===== src/rtl/simplecore_pkg.sv =====
// Shared SimpleCore definitions: shift-control encodings, sequencer states
// and shift-control decode helpers.
package simplecore_pkg;

  localparam logic [2:0] SHCTL_LSL = 3'b000;
  localparam logic [2:0] SHCTL_LSR = 3'b100;
  localparam logic [2:0] SHCTL_ASR = 3'b101;
  localparam logic [2:0] SHCTL_ROR = 3'b110;

  typedef enum logic [2:0] {
    ST_IDLE = 3'd0,
    ST_P1   = 3'd1,
    ST_P2   = 3'd2,
    ST_P3   = 3'd3,
    ST_DONE = 3'd4
  } state_t;

  // 0?? selects a left shift
  function automatic logic ctl_is_lsl(input logic [2:0] c);
    return ~c[2];
  endfunction

  // 11? selects a rotate right
  function automatic logic ctl_is_ror(input logic [2:0] c);
    return c[2] & c[1];
  endfunction

  // 101 selects an arithmetic right shift
  function automatic logic ctl_is_asr(input logic [2:0] c);
    return (c == SHCTL_ASR);
  endfunction

endpackage


===== src/rtl/shift32_seq_shifter.sv =====
// 16-bit barrel shifter: LSL, LSR, ASR and ROR by 0..15, purely combinational.
module shifter
  import simplecore_pkg::*;
(
  input  logic [15:0] data_i,
  input  logic [3:0]  amt_i,
  input  logic [2:0]  ctl_i,
  output logic [15:0] data_o
);

  logic signed [15:0] asr_val;
  logic        [15:0] ror_val;

  // Select the shift flavour; a rotate by 0 leaves the word unchanged
  always_comb begin
    asr_val = $signed(data_i) >>> amt_i;
    ror_val = (data_i >> amt_i) | (data_i << (5'd16 - {1'b0, amt_i}));
    if (ctl_is_lsl(ctl_i)) begin
      data_o = data_i << amt_i;
    end else if (ctl_is_ror(ctl_i)) begin
      data_o = ror_val;
    end else if (ctl_i[0]) begin
      data_o = asr_val;
    end else begin
      data_o = data_i >> amt_i;
    end
  end

endmodule


===== src/rtl/shift32_seq.sv =====
// 32-bit shift/rotate sequencer built around one 16-bit shifter.
// Amount bit 4 is handled by a word pre-swap at accept; the remaining 0..15
// is done in three shifter passes (lo-part, hi-part, spill) and merged.
module shift32_seq
  import simplecore_pkg::*;
(
  input  logic        clk,
  input  logic        reset,
  input  logic        start,
  input  logic [2:0]  shiftCtl,
  input  logic [4:0]  shiftAmt,
  input  logic [31:0] din,
  output logic        busy,
  output logic        done,
  output logic [31:0] dout
);

  state_t      st_q, st_d;
  logic [2:0]  ctl_q;
  logic [3:0]  k_q;
  logic [15:0] h_q, l_q, h_d, l_d;
  logic [15:0] r1_q, r2_q, r3_q;
  logic [31:0] dout_q, asm_d;
  logic        done_q;

  logic [15:0] sh_in, sh_out;
  logic [3:0]  sh_amt;
  logic [2:0]  sh_ctl;
  logic [15:0] hmask, lmask;

  assign busy = (st_q != ST_IDLE);
  assign done = done_q;
  assign dout = dout_q;

  // State register
  always_ff @(posedge clk) begin
    if (reset) begin
      st_q <= ST_IDLE;
    end else begin
      st_q <= st_d;
    end
  end

  // Next state: start only counts in IDLE, passes advance unconditionally
  always_comb begin
    st_d = st_q;
    case (st_q)
      ST_IDLE: if (start) st_d = ST_P1;
      ST_P1:   st_d = ST_P2;
      ST_P2:   st_d = ST_P3;
      ST_P3:   st_d = ST_DONE;
      ST_DONE: st_d = ST_IDLE;
      default: st_d = ST_IDLE;
    endcase
  end

  // Pre-swap for amounts of 16 and above so only a 0..15 shift remains
  always_comb begin
    h_d = din[31:16];
    l_d = din[15:0];
    if (shiftAmt[4]) begin
      if (ctl_is_lsl(shiftCtl)) begin
        h_d = din[15:0];
        l_d = 16'h0000;
      end else if (ctl_is_ror(shiftCtl)) begin
        h_d = din[15:0];
        l_d = din[31:16];
      end else if (ctl_is_asr(shiftCtl)) begin
        h_d = {16{din[31]}};
        l_d = din[31:16];
      end else begin
        h_d = 16'h0000;
        l_d = din[31:16];
      end
    end
  end

  // Shifter input mux per pass. P1 rotates L for ROR so its spill into the
  // hi word comes for free; P3 yields the spill of the other word.
  always_comb begin
    sh_in  = 16'h0000;
    sh_amt = 4'd0;
    sh_ctl = SHCTL_LSL;
    case (st_q)
      ST_P1: begin
        sh_in  = l_q;
        sh_amt = k_q;
        if (ctl_is_lsl(ctl_q))      sh_ctl = SHCTL_LSL;
        else if (ctl_is_ror(ctl_q)) sh_ctl = SHCTL_ROR;
        else                        sh_ctl = SHCTL_LSR;
      end
      ST_P2: begin
        sh_in  = h_q;
        sh_amt = k_q;
        if (ctl_is_lsl(ctl_q))      sh_ctl = SHCTL_LSL;
        else if (ctl_is_asr(ctl_q)) sh_ctl = SHCTL_ASR;
        else                        sh_ctl = SHCTL_LSR;
      end
      ST_P3: begin
        sh_ctl = SHCTL_ROR;
        if (ctl_is_lsl(ctl_q)) begin
          sh_in  = l_q;
          sh_amt = 4'd0 - k_q;
        end else begin
          sh_in  = h_q;
          sh_amt = k_q;
        end
      end
      default: ;
    endcase
  end

  shifter u_shifter (
    .data_i (sh_in),
    .amt_i  (sh_amt),
    .ctl_i  (sh_ctl),
    .data_o (sh_out)
  );

  // Merge pass results; a zero k gives empty masks so {H,L} passes through
  always_comb begin
    hmask = ~(16'hFFFF >> k_q);
    lmask = ~(16'hFFFF << k_q);
    if (ctl_is_lsl(ctl_q)) begin
      asm_d = {r2_q | (r3_q & lmask), r1_q};
    end else if (ctl_is_ror(ctl_q)) begin
      asm_d = {r2_q | (r1_q & hmask), (r1_q & ~hmask) | (r3_q & hmask)};
    end else begin
      asm_d = {r2_q, r1_q | (r3_q & hmask)};
    end
  end

  // Operand latch, per-pass captures and result/done registers
  always_ff @(posedge clk) begin
    if (reset) begin
      ctl_q  <= 3'b000;
      k_q    <= 4'd0;
      h_q    <= 16'h0000;
      l_q    <= 16'h0000;
      r1_q   <= 16'h0000;
      r2_q   <= 16'h0000;
      r3_q   <= 16'h0000;
      dout_q <= 32'h0;
      done_q <= 1'b0;
    end else begin
      done_q <= 1'b0;
      case (st_q)
        ST_IDLE: begin
          if (start) begin
            ctl_q <= shiftCtl;
            k_q   <= shiftAmt[3:0];
            h_q   <= h_d;
            l_q   <= l_d;
          end
        end
        ST_P1:   r1_q <= sh_out;
        ST_P2:   r2_q <= sh_out;
        ST_P3:   r3_q <= sh_out;
        ST_DONE: begin
          dout_q <= asm_d;
          done_q <= 1'b1;
        end
        default: ;
      endcase
    end
  end

endmodule


===== config.mk =====
export PLATFORM = asap7
export DESIGN_NAME = shift32_seq
export DESIGN_NICKNAME = d
export VERILOG_FILES = /design/src/rtl/simplecore_pkg.sv /design/src/rtl/shift32_seq_shifter.sv /design/src/rtl/shift32_seq.sv
export SDC_FILE = /design/constraint.sdc
export NUM_CORES = 1
export LEC_CHECK = 0
export ABC_AREA = 1
export BUFFER_PORTS_ARGS = -buffer_cell BUFx2_ASAP7_75t_R
export CAP_MARGIN = 10
export CORE_ASPECT_RATIO = 1.75
export CORE_UTILIZATION = 60
export CORNER = WC
export DETAILED_ROUTE_END_ITERATION = 6
export GPL_TIMING_DRIVEN = 0
export PLACE_DENSITY_LB_ADDON = 0.08
export SYNTH_ARGS = -nofsm -noshare
export SYNTH_HDL_FRONTEND = slang
export SYNTH_SLANG_ARGS = --single-unit

===== constraint.sdc =====
# times in ps, capacitances in fF
create_clock -name clk -period 1225 [get_ports clk]
set_clock_uncertainty 20 [all_clocks]
set_input_delay 61.25 -clock clk [delete_from_list [all_inputs] [get_ports clk]]
set_output_delay 61.25 -clock clk [all_outputs]
set_load 0.5 [all_outputs]

===== asap7_excerpts/config.mk =====
# Excerpt of asap7/config.mk
# The design's config.mk overrides what is set with ?=.
export DONT_USE_CELLS          = *x1p*_ASAP7* *xp*_ASAP7*
export DONT_USE_CELLS          += SDF* ICG*
export IO_PLACER_H             ?= M4
export IO_PLACER_V             ?= M5
export MIN_ROUTING_LAYER       ?= M2
export MIN_CLK_ROUTING_LAYER   ?= M4
export MAX_ROUTING_LAYER       ?= M7

===== asap7_excerpts/tech.lef =====
# Excerpt of asap7/lef/asap7_tech_1x_201209.lef
LAYER M2
  TYPE ROUTING ;
  DIRECTION HORIZONTAL ;
  WIDTH 0.018 ;
  PITCH 0.045 0.036 ;
END M2
LAYER M3
  TYPE ROUTING ;
  DIRECTION VERTICAL ;
  PITCH 0.036 ;
  WIDTH 0.018 ;
END M3
LAYER M4
  TYPE ROUTING ;
  DIRECTION HORIZONTAL ;
  PITCH 0.048 ;
  WIDTH 0.024 ;
END M4
LAYER M5
  TYPE ROUTING ;
  DIRECTION VERTICAL ;
  PITCH 0.048 ;
  WIDTH 0.024 ;
END M5
LAYER M6
  TYPE ROUTING ;
  DIRECTION HORIZONTAL ;
  PITCH 0.064 ;
  WIDTH 0.032 ;
END M6
LAYER M7
  TYPE ROUTING ;
  DIRECTION VERTICAL ;
  PITCH 0.064 ;
  WIDTH 0.032 ;
  TYPE ROUTING ;
  DIRECTION VERTICAL ;
END M7
# Excerpt of asap7/lef/asap7sc7p5t_28_R_1x_220121a.lef
SITE asap7sc7p5t
  CLASS CORE ;
  SIZE 0.054 BY 0.270 ;
END asap7sc7p5t

===== asap7_excerpts/setRC.tcl =====
# Excerpt of asap7/setRC.tcl
# kohm/um and fF/um, for estimates until the routed wires are extracted.
set_layer_rc -layer M2 -resistance 4.62311E-02 -capacitance 1.84542E-01
set_layer_rc -layer M3 -resistance 3.63251E-02 -capacitance 1.53955E-01
set_layer_rc -layer M4 -resistance 2.03083E-02 -capacitance 1.89434E-01
set_layer_rc -layer M5 -resistance 1.93005E-02 -capacitance 1.71593E-01
set_layer_rc -layer M6 -resistance 1.18619E-02 -capacitance 1.76146E-01
set_layer_rc -layer M7 -resistance 1.25311E-02 -capacitance 1.47030E-01
set_wire_rc -signal -resistance 3.23151E-02 -capacitance 1.73323E-01
set_wire_rc -clock -resistance 5.13971E-02 -capacitance 1.44549E-01

===== asap7_excerpts/cells.lib =====
/* An excerpt, not the whole library; the values are those that the flow read. It holds, for a
   selection of cell families, the type with the most instances after synthesis of run 1. Some cells
   of the worst setup path after layout of run 1 are included. Some of that path's arcs have their
   delay table, with only the index points near the path's slews and loads. Where several tables fit
   an arc's edges, the slowest sets its delay; tables that set no delay on this path are left out.
   Units and nominal conditions, the same in each file, are given once. Other cells, attributes and
   tables are omitted. */
/* asap7/lib/NLDM/asap7sc7p5t_AO_RVT_SS_nldm_211120.lib.gz */
library (asap7sc7p5t_AO_RVT_SS_nldm_211120) {
  delay_model : table_lookup;
  capacitive_load_unit (1,ff);
  leakage_power_unit : "1pW";
  time_unit : "1ps";
  voltage_unit : "1V";
  nom_temperature : 100;
  nom_voltage : 0.63;
  operating_conditions (PVT_0P63V_100C) {
    process : 1;
    temperature : 100;
    voltage : 0.63;
  }
  lu_table_template (delay_template_7x7_x1) {
    variable_1 : input_net_transition;
    variable_2 : total_output_net_capacitance;
  }
  cell (AO21x1_ASAP7_75t_R) {
    area : 0.08748;
    pin (Y) {
      direction : output;
      function : "(A1 * A2) + (B)";
      timing () {
        related_pin : "A2";
        timing_sense : positive_unate;
        timing_type : combinational;
        cell_fall (delay_template_7x7_x1) {
          index_1 ("40, 80");
          index_2 ("0.72, 1.44");
          values ( \
            "38.4522, 42.9665", \
            "46.2973, 51.1757" \
          );
        }
      }
    }
    pin (A1) {
      direction : input;
      capacitance : 0.514506;
    }
    pin (A2) {
      direction : input;
      capacitance : 0.528252;
    }
    pin (B) {
      direction : input;
      capacitance : 0.529141;
    }
  }
  cell (AOI21x1_ASAP7_75t_R) {
    area : 0.11664;
    leakage_power () {
      value : 1808.77;
    }
    pin (Y) {
      direction : output;
      function : "(!A1 * !B) + (!A2 * !B)";
    }
    pin (A1) {
      direction : input;
      capacitance : 1.02945;
    }
    pin (A2) {
      direction : input;
      capacitance : 0.885352;
    }
    pin (B) {
      direction : input;
      capacitance : 1.06635;
    }
  }
}
/* asap7/lib/NLDM/asap7sc7p5t_INVBUF_RVT_SS_nldm_220122.lib.gz */
library (asap7sc7p5t_INVBUF_RVT_SS_nldm_211120) {
  lu_table_template (delay_template_7x7_x1) {
    variable_1 : input_net_transition;
    variable_2 : total_output_net_capacitance;
  }
  cell (BUFx2_ASAP7_75t_R) {
    area : 0.0729;
    pin (Y) {
      direction : output;
      function : "A";
      timing () {
        related_pin : "A";
        timing_sense : positive_unate;
        timing_type : combinational;
        cell_fall (delay_template_7x7_x1) {
          index_1 ("40, 80, 160");
          index_2 ("5.76, 11.52");
          values ( \
            "52.5143, 66.8659", \
            "64.2226, 78.8034", \
            "79.6918, 94.6481" \
          );
        }
      }
    }
    pin (A) {
      direction : input;
      capacitance : 0.5065;
    }
  }
  cell (INVx1_ASAP7_75t_R) {
    area : 0.04374;
    leakage_power () {
      value : 707.158;
    }
    pin (Y) {
      direction : output;
      function : "!A";
      timing () {
        related_pin : "A";
        timing_sense : negative_unate;
        timing_type : combinational;
        cell_fall (delay_template_7x7_x1) {
          index_1 ("80, 160");
          index_2 ("2.88, 5.76, 11.52");
          values ( \
            "44.0278, 61.344, 89.3587", \
            "60.0924, 84.6722, 119.795" \
          );
        }
      }
    }
    pin (A) {
      direction : input;
      capacitance : 0.578766;
    }
  }
}
/* asap7/lib/NLDM/asap7sc7p5t_OA_RVT_SS_nldm_211120.lib.gz */
library (asap7sc7p5t_OA_RVT_SS_nldm_211120) {
  lu_table_template (delay_template_7x7_x1) {
    variable_1 : input_net_transition;
    variable_2 : total_output_net_capacitance;
  }
  cell (OA21x2_ASAP7_75t_R) {
    area : 0.10206;
    pin (Y) {
      direction : output;
      function : "(A1 * B) + (A2 * B)";
      timing () {
        related_pin : "B";
        timing_sense : positive_unate;
        timing_type : combinational;
        when : "(A1 * !A2)";
        cell_rise (delay_template_7x7_x1) {
          index_1 ("10, 20, 40, 80");
          index_2 ("1.44, 2.88, 5.76");
          values ( \
            "32.7354, 38.5181, 48.6489", \
            "35.238, 41.0318, 51.1656", \
            "40.1875, 45.9779, 56.11", \
            "48.4416, 54.4008, 64.7197" \
          );
        }
      }
    }
    pin (A1) {
      direction : input;
      capacitance : 0.513005;
    }
    pin (A2) {
      direction : input;
      capacitance : 0.542924;
    }
    pin (B) {
      direction : input;
      capacitance : 0.531608;
    }
  }
}
/* asap7/lib/NLDM/asap7sc7p5t_SEQ_RVT_SS_nldm_220123.lib */
library (asap7sc7p5t_SEQ_RVT_SS_nldm_220123) {
  lu_table_template (delay_template_7x7) {
    variable_1 : input_net_transition;
    variable_2 : total_output_net_capacitance;
  }
  cell (DFFHQNx1_ASAP7_75t_R) {
    area : 0.2916;
    leakage_power () {
      value : 3148.24;
    }
    pin (QN) {
      direction : output;
      function : "IQN";
      timing () {
        related_pin : "CLK";
        timing_sense : non_unate;
        timing_type : rising_edge;
        cell_fall (delay_template_7x7) {
          index_1 ("10, 20, 40, 80");
          index_2 ("2.88, 5.76, 11.52");
          values ( \
            "92.1511, 111.196, 142.39", \
            "95.7604, 114.813, 145.952", \
            "102.591, 121.647, 152.842", \
            "113.216, 132.27, 163.476" \
          );
        }
      }
    }
    pin (CLK) {
      direction : input;
      capacitance : 0.446638;
    }
    pin (D) {
      direction : input;
      capacitance : 0.524726;
    }
    ff (IQN,IQNN) {
      clocked_on : "CLK";
      next_state : "!D";
    }
  }
}
/* asap7/lib/NLDM/asap7sc7p5t_SIMPLE_RVT_SS_nldm_211120.lib.gz */
library (asap7sc7p5t_SIMPLE_RVT_SS_nldm_211120) {
  lu_table_template (delay_template_7x7_x1) {
    variable_1 : input_net_transition;
    variable_2 : total_output_net_capacitance;
  }
  cell (NAND2x1_ASAP7_75t_R) {
    area : 0.08748;
    pin (Y) {
      direction : output;
      function : "(!A) + (!B)";
      timing () {
        related_pin : "A";
        timing_sense : negative_unate;
        timing_type : combinational;
        cell_rise (delay_template_7x7_x1) {
          index_1 ("80, 160");
          index_2 ("0.72, 1.44");
          values ( \
            "36.5192, 44.0199", \
            "49.6106, 59.9014" \
          );
        }
      }
    }
    pin (A) {
      direction : input;
      capacitance : 0.924899;
    }
    pin (B) {
      direction : input;
      capacitance : 0.924444;
    }
  }
  cell (NOR2x1_ASAP7_75t_R) {
    area : 0.08748;
    pin (Y) {
      direction : output;
      function : "(!A * !B)";
      timing () {
        related_pin : "B";
        timing_sense : negative_unate;
        timing_type : combinational;
        cell_fall (delay_template_7x7_x1) {
          index_1 ("80, 160");
          index_2 ("1.44, 2.88");
          values ( \
            "35.2207, 46.3748", \
            "48.4326, 64.1508" \
          );
        }
      }
    }
    pin (A) {
      direction : input;
      capacitance : 0.940205;
    }
    pin (B) {
      direction : input;
      capacitance : 0.955654;
    }
  }
}

Yosys cells after proc, flatten, opt, wreduce, memory -nomap -nowiden
Index checks and enable logic that the tools add are counted.
Storage, ports and cells
  register bits after elaboration: 123
  input port bits: 43
  word-level logic and storage cells: 67
Cells by class
  add/subtract/negate cells: 2
  eq/ne operators: 7
  shifts and indexed selects: 6
  mux-type cells: 23
  bitwise operators: 15
  reductions and logical operators: 4
Operator list (number)
  two-way mux 16 bit: 10
  OR 16 bit: 5
  AND 16 bit: 4
  two-way mux 32 bit: 2
  inverter 16 bit: 3
  one-hot mux 16 bit (3 select lines): 1
  << shifter 16 x 4 -> 16 bit: 1
  << shifter 16 x 4 -> 16 bit, first input constant: 1
  << shifter 16 x 5 -> 16 bit: 1
  >> shifter 16 x 4 -> 16 bit: 1
  >> shifter 16 x 4 -> 16 bit, first input constant: 1
  >>> shifter 16 x 4 -> 16 bit: 1
  one-hot mux 3 bit (4 select lines): 1
  == test 3 bit, second input constant: 3
  two-way mux 3 bit: 3
  one-hot mux 3 bit (3 select lines): 1
  one-hot mux 4 bit (2 select lines): 1
  == test 3 x 2 -> 1 bit, second input constant: 2
  subtractor 5 x 4 -> 5 bit, first input constant: 1
  two-way mux 4 bit: 1
  subtractor 1 x 4 -> 4 bit, first input constant: 1
  AND 1 bit: 3
  == test 3 x 1 -> 1 bit, second input constant: 1
  zero test 3 bit: 1
  other kinds (6): 7

Logic depth before layout (Yosys ltp)
Gate-level depths: netlist of run 1.
  depth after elaboration: 8
  depth in mapped cells: 17

Hierarchy
A second synthesis of run 1 with hierarchy kept.
Unflattened totals
  cell total of the unflattened synthesis: 1322
  area, all modules: 147.404 sq um
By module, submodules not included
  shift32_seq: instances 1, cells an instance 866, area each 102.993 sq um, seq. area each 35.867 sq um
  shifter: instances 1, cells an instance 456, area each 44.411 sq um, seq. area each 0.000 sq um

Least setup slack after synthesis of run 1
No wires, ideal clock.
  kind: register to register
  start: register k_q[0]
  end: register r1_q[15]
  arrival time: 617.8 ps
  required time: 1175.1 ps
  setup slack: 557.2 ps
  stages on the path, launching flop included: 14
  clock period less this slack: 667.8 ps
  path through: DFFHQNx1 INVx1 OAI21x1 OAI21x1 AOI211x1 NOR2x2 INVx4 BUFx12f NAND2x2 AND3x2 OAI21x1 NAND3x1 AOI21x1 AOI21x1
On the way
  word-level cells in the longest chain between the ends: 8
  elaborated cells on any way between the ends: 12
RTL lines
  start, declared: RTL line shift32_seq.sv:20  | logic [3:0] k_q;
  start signal, assigned: RTL line shift32_seq.sv:151  | k_q <= shiftAmt[3:0];
  subtractor 1 x 4 -> 4 bit: RTL line shift32_seq.sv:103  | sh_amt = 4'd0 - k_q;
  two-way mux 4 bit: RTL line shift32_seq.sv:101  | if (ctl_is_lsl(ctl_q)) begin
  one-hot mux 4 bit (2 select lines) (*): RTL line shift32_seq.sv:84  | case (st_q)
  subtractor 5 x 4 -> 5 bit: RTL line shift32_seq_shifter.sv:17  | ror_val = (data_i >> amt_i) | (data_i << (5'd16 - {1'b0, amt_i}));
  << shifter 16 x 5 -> 16 bit: RTL line shift32_seq_shifter.sv:17
  OR 16 bit: RTL line shift32_seq_shifter.sv:17
  two-way mux 16 bit: RTL line shift32_seq_shifter.sv:20  | end else if (ctl_is_ror(ctl_i)) begin
  two-way mux 16 bit (*): RTL line shift32_seq_shifter.sv:18  | if (ctl_is_lsl(ctl_i)) begin
  end signal, assigned: RTL line shift32_seq.sv:156  | ST_P1: r1_q <= sh_out;
  end, declared: RTL line shift32_seq.sv:22  | logic [15:0] r1_q, r2_q, r3_q;
Every way passes the cells marked *; elsewhere a longest branch is shown, timed or not.
A chain may end at the register's enable or synchronous reset.

Final worst setup path of run 1
  start: register ctl_q[2]
  end: register r2_q[1]
On the way
  word-level cells in the longest chain between the ends: 7
  elaborated cells on any way between the ends: 21
RTL lines
  start, declared: RTL line shift32_seq.sv:19  | logic [2:0] ctl_q;
  start signal, assigned: RTL line shift32_seq.sv:150  | ctl_q <= shiftCtl;
  two-way mux 4 bit (tied with other cells): RTL line shift32_seq.sv:101
  one-hot mux 4 bit (2 select lines) (tied with other cells): RTL line shift32_seq.sv:84
  subtractor 5 x 4 -> 5 bit (tied with other cells): RTL line shift32_seq_shifter.sv:17
  << shifter 16 x 5 -> 16 bit / one-hot mux 3 bit (3 select lines) (equally long branches): RTL line shift32_seq_shifter.sv:17, shift32_seq.sv:84
  OR 16 bit (tied with other cells): RTL line shift32_seq_shifter.sv:17
  two-way mux 16 bit: RTL line shift32_seq_shifter.sv:20
  two-way mux 16 bit (*): RTL line shift32_seq_shifter.sv:18
  end signal, assigned: RTL line shift32_seq.sv:157  | ST_P2: r2_q <= sh_out;
  end, declared: RTL line shift32_seq.sv:22
Marks and branches as above.

Cells and area after synthesis of run 1, for the excerpt's cell types
Instances and area
  INVx1: number 173, area of all instances 7.567 sq um
  AOI21x1: number 127, area of all instances 14.813 sq um
  AO21x1: number 126, area of all instances 11.022 sq um
  DFFHQNx1: number 123, area of all instances 35.867 sq um
  NAND2x1: number 98, area of all instances 8.573 sq um
  NOR2x1: number 89, area of all instances 7.786 sq um
  BUFx2: number 87, area of all instances 6.342 sq um
  OA21x2: number 49, area of all instances 5.001 sq um
  types not in the excerpt (30): number 330, area of all instances 38.783 sq um
  total: number 1202, area of all instances 135.754 sq um

Slew, load and delay along the final worst setup path of run 1
With extracted wires. A load is pins plus wire; the timer also models wire resistance, so a delay can differ from the table's value at that load.
Start of the path
  kind: register to register
  launch clock arrival: 133.1 ps
Arcs
  DFFHQNx1: pins CLK to QN, transitions rise to fall, wire delay to the input 0.0 ps, slew at the input 24.4 ps, fanout 4, load 4.55 fF, arc delay 108.0 ps
  BUFx2: pins A to Y, transitions fall to fall, wire delay to the input 0.4 ps, slew at the input 74.0 ps, fanout 10, load 10.63 fF, arc delay 74.1 ps
  INVx1: pins A to Y, transitions fall to rise, wire delay to the input 1.7 ps, slew at the input 64.3 ps, fanout 8, load 8.40 fF, arc delay 80.5 ps
  NOR2x1: pins B to Y, transitions rise to fall, wire delay to the input 1.3 ps, slew at the input 133.4 ps, fanout 3, load 2.34 fF, arc delay 52.8 ps
  AO21x1: pins A2 to Y, transitions fall to fall, wire delay to the input 0.3 ps, slew at the input 55.6 ps, fanout 1, load 1.34 fF, arc delay 45.4 ps
  OAI21x1: pins A2 to Y, transitions fall to rise, wire delay to the input 0.2 ps, slew at the input 22.2 ps, fanout 7, load 7.36 fF, arc delay 60.4 ps
  INVx1: pins A to Y, transitions rise to fall, wire delay to the input 2.5 ps, slew at the input 118.6 ps, fanout 4, load 3.55 fF, arc delay 56.5 ps
  NAND2x1: pins B to Y, transitions fall to rise, wire delay to the input 0.2 ps, slew at the input 64.5 ps, fanout 5, load 4.88 fF, arc delay 60.8 ps
  INVx1: pins A to Y, transitions rise to fall, wire delay to the input 0.2 ps, slew at the input 92.9 ps, fanout 7, load 6.44 fF, arc delay 68.1 ps
  NAND2x1: pins A to Y, transitions fall to rise, wire delay to the input 1.1 ps, slew at the input 83.6 ps, fanout 1, load 0.65 fF, arc delay 36.3 ps
  OA21x2: pins B to Y, transitions rise to rise, wire delay to the input 0.0 ps, slew at the input 37.5 ps, fanout 1, load 1.88 fF, arc delay 41.2 ps
  OAI21x1: pins B to Y, transitions rise to fall, wire delay to the input 0.4 ps, slew at the input 22.8 ps, fanout 1, load 1.46 fF, arc delay 20.5 ps
  AOI21x1: pins B to Y, transitions fall to rise, wire delay to the input 0.2 ps, slew at the input 23.1 ps, fanout 3, load 5.07 fF, arc delay 47.7 ps
  AOI21x1: pins A2 to Y, transitions rise to fall, wire delay to the input 2.0 ps, slew at the input 85.3 ps, fanout 1, load 0.72 fF, arc delay 24.9 ps
End of the path
  arrival time: 921.0 ps
  required time: 1324.2 ps
  setup slack: 403.3 ps

==> summary.txt, run 1 <==
Outcome
  • Outcome: completed

Setup path
  • R2r startpoint: ctl_q[2]
  • Internal reg-to-reg setup slack: 403 ps
  • Reg2Reg Capture Point: r2_q[1]
  • Startpoint Class: flop
  • Critical path, cell by cell: BUFx2 > INVx1 > NOR2x1 > AO21x1 > OAI21x1 > INVx1 > NAND2x1 > INVx1 > NAND2x1 > OA21x2 > OAI21x1 > AOI21x1 > AOI21x1
  • Crit. End Element: flop
  • Most numerous cell on the critical path: INVx1
  • Critical Path AT: 921 ps
  • Crit Path Max Fanout: 10
  • Worst EP required: between 1000 and 1500 ps
  • Critical path's slowest cell: DFFHQNx1
  • Largest stage delay on the critical path: 108 ps
  • Setup CP Type: reg -> reg
  • R2R cell count: 13

GRT
  • Pin count of the biggest net entering global routing: 17
  • Total grt overflow: 0
  • First-pass GRT wire length: 5430 µm
  • Vias in the first global route: roughly 10000
  • GRT Overall Usage: 0.153

Route
  • DRT Pass-1 Iters: 4
  • Initial drt markers: approximately 190
  • WL M2: 1010 µm
  • Top sig layer: M7
  • Routed wl M3: 2110 µm
  • DRC viols: 0
  • Via/cell ratio: 7.34
  • WL/cell: about 2.4 µm
  • Final wirelength: 3640 µm
  • Antenna viol nets, final: 0
  • Via count: about 11000
  • M4 Wirelength: 254 µm

Power
  • Combinational share of power: 0.276
  • Static Leak: 2060 nW
  • Worst vdd ir: between 0.8 and 0.9 mV
  • P_int: around 0.22 mW
  • Clock Power Share: 0.387
  • Sw frac: 0.320
  • Sequential power share: 0.337
  • Sw power: 0.102 mW
  • Cell Pwr Density: 2030 mW/mm²

Synth
  • Number of synthesized register bits: 123
  • Synth cell types: 38
  • Post-synth top area share: 0.264
  • Dominant synthesized flop cell: DFFHQNx1
  • Synthesized area: 136 µm²
  • Async SR Flop Fraction: 0
  • Seq/Total Area, Yosys: 0.264
  • Synth Area per Inst: 0.113 µm²
  • Mapped Nets: 1245
  • Post-synth top area cell: DFFHQNx1
  • Mapped Cells: 1202
  • Synth warnings: 1
  • Synth area leaders: DFFHQNx1 26%, AOI21x1 11%, AO21x1 8.1%

Die
  • Std-Cell Rows: 73
  • Initial Util: 0.607
  • Placeable Area: 224 µm²
  • Die W: around 13 µm
  • Overall die height: 21.9 µm
  • Die Footprint: 293 µm²
  • Top Ports: 77

Timing
  • Highest clock rate: 1220 MHz
  • Final min period: 822 ps
  • Finish-stage setup viols: 0
  • Setup repair after global routing missed its margin: no
  • Setup TNS: 0 ps
  • Worst hold slack: between 5 and 6 ps
  • Worst-margin pin slew: 250 ps
  • Hold Fails Final Rpt: 0
  • Tcrit/Tclk final: 0.671
  • Max_slew headroom: 0.220
  • Slew Viols, Final: 0

Clocking
  • Clock tree buffer depth: 2
  • CTS Root Buffer Type: BUFx4
  • Clock Sinks: 123
  • Clock slew seen by the registers of the worst setup and hold paths: 24 ps
  • CTS tree: done
  • Clock Latency Late Sink: 134 ps
  • CTS Buf Count: 17
  • # H-tree levels: 4
  • Post-CTS sizing: 0

Cells and area
  • P&R area growth vs syn: 16.0%
  • Final net count: 1411
  • Fillers: about 1300
  • Share of cells above drive strength 1: 0.308
  • Diodes inserted: 0

Place
  • Placer's final routability congestion estimate: 0.680
  • PortBufs: 75
  • Final HPWL from detailed placement: 3000 µm

Worst hold path
  • Hold endpoint: st_q[2]
  • WHS Path Cells: 4
  • Worst Min Path Start: reset
  • Worst hold path type: in -> reg

Run
  • Maxcap violations: 0
-- cell usage after synthesis (3+ instances only) --
cell type / instances
AND2x2: 40
AND3x1: 31
AO21x1: 126
AO221x1: 18
AO32x1: 6
AOI211x1: 11
AOI21x1: 127
AOI221x1: 14
AOI22x1: 5
BUFx2: 87
BUFx3: 4
BUFx4f: 3
DFFHQNx1: 123
INVx1: 173
INVx2: 4
INVx3: 3
NAND2x1: 98
NAND2x2: 7
NAND3x1: 9
NOR2x1: 89
NOR3x1: 6
OA211x2: 35
OA21x2: 49
OAI21x1: 75
OAI22x1: 6
OR2x2: 4
OR3x1: 31
OR4x1: 4
-- cell type report --
class	instances	area [µm²]	area share
timing repair buffer	147	10.7	0.0680
buffer	97	7.60	0.0482
sequential	123	35.9	0.228
inverter	182	8.22	0.0522
clock buffer	23	5.44	0.0345
multi-input combinational	800	84.1	0.534
clock inverter	9	1.36	0.00861
tap	146	4.26	0.0270
-- cell families after synthesis --
| kind of cell | share of synthesized area |
|---|---|
| buffers and inverters | 0.117 |
| xor gates and xnor gates | 0.00236 |
| AOI/OAI and AO/OA | 0.395 |
| and+or+nand+nor | 0.222 |
| DFF | 0.264 |
-- critical path: cells and delay by family, from the launching register on --
| family | cells | cell delay, ps |
|---|---|---|
| buffers and inverters | 4 | 279 |
| and+or+nand+nor | 3 | 150 |
| AOI/OAI and AO/OA | 6 | 240 |
| DFF | 1 | 108 |
-- cell usage in the layout (no fill, tap or decap), types with 3 or more instances in the layout --
master and count:
BUFx2 234, INVx1 173, AOI21x1 127, AO21x1 126, DFFHQNx1 123, NAND2x1 98, NOR2x1 89, OAI21x1 75
OA21x2 49, AND2x2 40, OA211x2 35, AND3x1 31, OR3x1 31, AO221x1 18, BUFx10 17, AOI221x1 14
AOI211x1 11, NAND3x1 9, NAND2x2 7, NOR3x1 6, OAI22x1 6, AO32x1 6, AOI22x1 5, BUFx4f 4
INVx3 4, BUFx3 4, INVx2 4, OR2x2 4, OR4x1 4, INVx5 4, BUFx24 4, INVx6 3
-- per-layer routing --
layer  vias to the layer above  global-route usage
M2                        6080               0.251
M3                         604               0.372
M5                           6              0.0776
M7                           -             0.00556
M1                        4367                   -
M6                           6                   0
M4                         146              0.0285
-- flip-flops by register name, summed over array words and instances, names as in the netlist --
name / flops
ctl_q: 3
done: 1
dout: 32
h_q: 16
k_q: 4
l_q: 16
r1_q: 16
r2_q: 16
r3_q: 16
st_q: 3
-- power groups by stage --
| stage | clock network [mW] | registers [mW] | logic, mW |
|---|---|---|---|
| after floorplan | 0 | 0.110 | 0.0692 |
| after global placement | 0 | 0.111 | 0.0829 |
| after detailed placement | 0 | 0.111 | 0.0834 |
| after CTS | 0.123 | 0.108 | 0.0873 |
| after global routing | 0.127 | 0.108 | 0.0914 |
| final | 0.123 | 0.108 | 0.0882 |
-- what timing repair did --
item | in CTS | in global routing
endpoints found under the hold margin | 27 | 0
hold buffers | 72 | 0
setup buffers | 0 | 0
-- stage by stage --
stage | cell area, µm² | util | worst slack [ps] | instances | total power, mW
after global placement | 145 | 0.651 | 432 | 1423 | 0.193
after detailed placement | 145 | 0.651 | 435 | 1423 | 0.194
after floorplan | 136 | - | 557 | 1202 | 0.179
after global routing | 158 | 0.705 | 390 | 1527 | 0.326
after CTS | 158 | 0.705 | 425 | 1527 | 0.318
final | 158 | 0.705 | 403 | 1527 | 0.319
-- worst max path at each step --
stage                        start  endpoint  slack, ps  cells after the start
after floorplan             k_q[0]  r1_q[15]        557                     13
after global placement      k_q[0]   r1_q[8]        432                     13
after detailed placement    k_q[0]   r1_q[8]        435                     13
after CTS                 ctl_q[2]   r2_q[1]        425                     13
after global routing      ctl_q[2]   r2_q[1]        390                     13
final                     ctl_q[2]   r2_q[1]        403                     13
Power figures use the tool's default switching activity.
==> inputs of run 2 (changes only) <==
Settings changed: CORE_UTILIZATION 60 to 56.
Clock period 1225 ps to 664 ps, I/O delays scaled along.
==> run 2 against run 1 <==
Compared with the run above:
- sequential share of layout area decreased by 1.2 points
- combinational power increased by 100%
- non-clock buffer count grew 84
- critical endpoint is now r1_q[14]
- clock-buffer cell count increased by 3
- sequential power is 83% higher
- register-to-register slack got worse by 400 ps
==> summary.txt, run 2 (synthesis results as in run 1) <==
Setup path
  • Crit Path Max Fanout: 10
  • Critical path's slowest cell: DFFHQNx2
  • Critical path, cell by cell: BUFx3 > NAND2x1 > NOR2x1 > OA21x2 > OAI21x1 > INVx2 > BUFx6f > NAND2x1 > NOR2x1 > AO21x1 > NAND2x1 > AOI21x1 > AOI21x1
  • Critical Path AT: 739 ps
  • Crit. End Element: flop
  • Largest stage delay on the critical path: a little over 100 ps
  • WP buf/inv: 3
  • Worst EP required: 746 ps
  • Most numerous cell on the critical path: NAND2x1
  • Startpoint Class: flop
  • Setup CP Type: reg -> reg
  • Critical path's top delay family: compound AO/OA/AOI/OAI gates

Cells and area
  • Max FFs per register: 32
  • Multi-input gate area: 85.1 µm²
  • Fillers: 1354
  • Share of cells above drive strength 1: 0.368
  • Diodes inserted: 0
  • Most frequent cells in the layout: 295 x BUFx2, 161 x INVx1, 127 x AOI21x1, 126 x AO21x1, 122 x DFFHQNx1
  • Final core utilization: 0.700
  • Sequential cell area: 35.9 µm²
  • Final Instance Area: 166 µm²
  • Final net count: 1495
  • P&R area growth vs syn: 22.4%
  • Commonest non-fill, non-tap cell in the layout: BUFx2

Die
  • Overall die height: 22.6 µm
  • Top Ports: 77
  • Die Footprint: just over 300 µm²
  • Die W: 13.8 µm
  • Std-Cell Rows: 75
  • Placeable Area: 237 µm²
  • Initial Util: 0.572

Route
  • DRT Pass-1 Iters: 4
  • WL M2: 1080 µm
  • Antenna viol nets, final: 0
  • Initial drt markers: 205
  • DRC viols: 0
  • WL/cell: about 2.4 µm
  • M4 Wirelength: around 260 µm
  • Via/cell ratio: approximately 7.2
  • Via count: 11700
  • Final wirelength: between 3000 and 4000 µm
  • Top sig layer: M7
  • Routed wl M3: 2270 µm

Timing
  • Worst-margin pin slew: 131 ps
  • Tcrit/Tclk final: 0.989
  • Max_slew headroom: 0.591
  • Final min period: 657 ps
  • Slew Viols, Final: 0
  • Finish-stage setup viols: 0
  • Hold Fails Final Rpt: 0
  • Highest clock rate: 1520 MHz

Place
  • Final HPWL from detailed placement: 3040 µm
  • Dpl cell area: 146 µm²
  • PortBufs: 75
  • Placer's final routability congestion estimate: 0.656

GRT
  • Vias in the first global route: 11000
  • First-pass GRT wire length: 5750 µm
  • Pin count of the biggest net entering global routing: 17
  • Total grt overflow: 0
  • GRT Overall Usage: 0.151

Clocking
  • CTS tree: done
  • Clock tree buffer depth: 2
  • # H-tree levels: 4
  • Clock Sinks: 123
  • CTS Root Buffer Type: BUFx4
  • Clock slew seen by the registers of the worst setup and hold paths: 24 ps
  • CTS Buf Count: 17
  • Clock Latency Late Sink: 130 ps

Power
  • Static Leak: 2250 nW
  • Worst vdd ir: around 2.1 mV
  • Cell Pwr Density: 3680 mW/mm²

Outcome
  • Outcome: completed

Run
  • Maxcap violations: 0

Worst hold path
  • Worst hold path type: in -> reg
-- run 2: changes by cell type in the layout (fill, tap and decap cells not counted), sizes merged --
| cell | delta |
|---|---|
| BUF | +87 |
| CKINVDC | -1 |
| INV | -2 |
-- run 2: worst min-delay path, delay by kind of cell --
kind	cells	cell delay, ps
AOI/OAI and AO/OA	2	73
buffers and inverters	2	46
-- run 2: timing repair --
action                                 CTS  global route
setup buffers                           23            18
setup endpoints to repair               48            45
pin swaps                                8            15
endpoints found under the hold margin   75             0
hold buffers                           115             0
resized for setup                       41            29
-- run 2: metal layers --
metal  GRT usage  up-vias
M7      0.000726        -
M6      0.000402        2
M5        0.0662        4
M4        0.0231      143
M3         0.379      658
M2         0.252     6333
M1             -     4534
-- run 2: through the flow --
stage / TNS [ps] / worst slack (ps) / instances / hold WS (ps) / power [mW]
floorplan: 0 / 4.09 / 1202 / 30.3 / 0.329
global placement: -4328 / -136 / 1427 / 56.0 / 0.356
detailed placement: -4352 / -133 / 1427 / 56.3 / 0.357
CTS: -16.0 / -4.21 / 1597 / 0.917 / 0.604
global route: -19.4 / -3.37 / 1615 / 0.763 / 0.625
finish: 0 / 7.27 / 1615 / 6.63 / 0.612
-- run 2: final timing paths --
| check | cells after the start | start | slack, ps | endpoint |
|---|---|---|---|---|
| worst min-delay path | 4 | din[2] | 7 | l_q[2] |
| worst min register to register | 1 | r3_q[0] | 59 | r3_q[0] |
| worst max-delay path | 13 | k_q[0] | 7 | r1_q[14] |
| worst max register to register | 13 | k_q[0] | 7 | r1_q[14] |
-- run 2: cell type report --
class | count | share of cell area
Clock inverter | 6 | 0.00491
Clock buffer | 26 | 0.0365
Inverter | 182 | 0.0511
Multi-Input combinational cell | 800 | 0.512
Sequential cell | 123 | 0.216
Timing Repair Buffer | 231 | 0.103
Tap cell | 150 | 0.0263
Buffer | 97 | 0.0499
-- run 2: report_power, final --
part | internal, mW | switching (mW) | total, mW
Clock | 0.157 | 0.0779 | 0.235
Sequential | 0.191 | 0.00696 | 0.198
Combinational | 0.0724 | 0.105 | 0.179
Total | 0.420 | 0.190 | 0.612
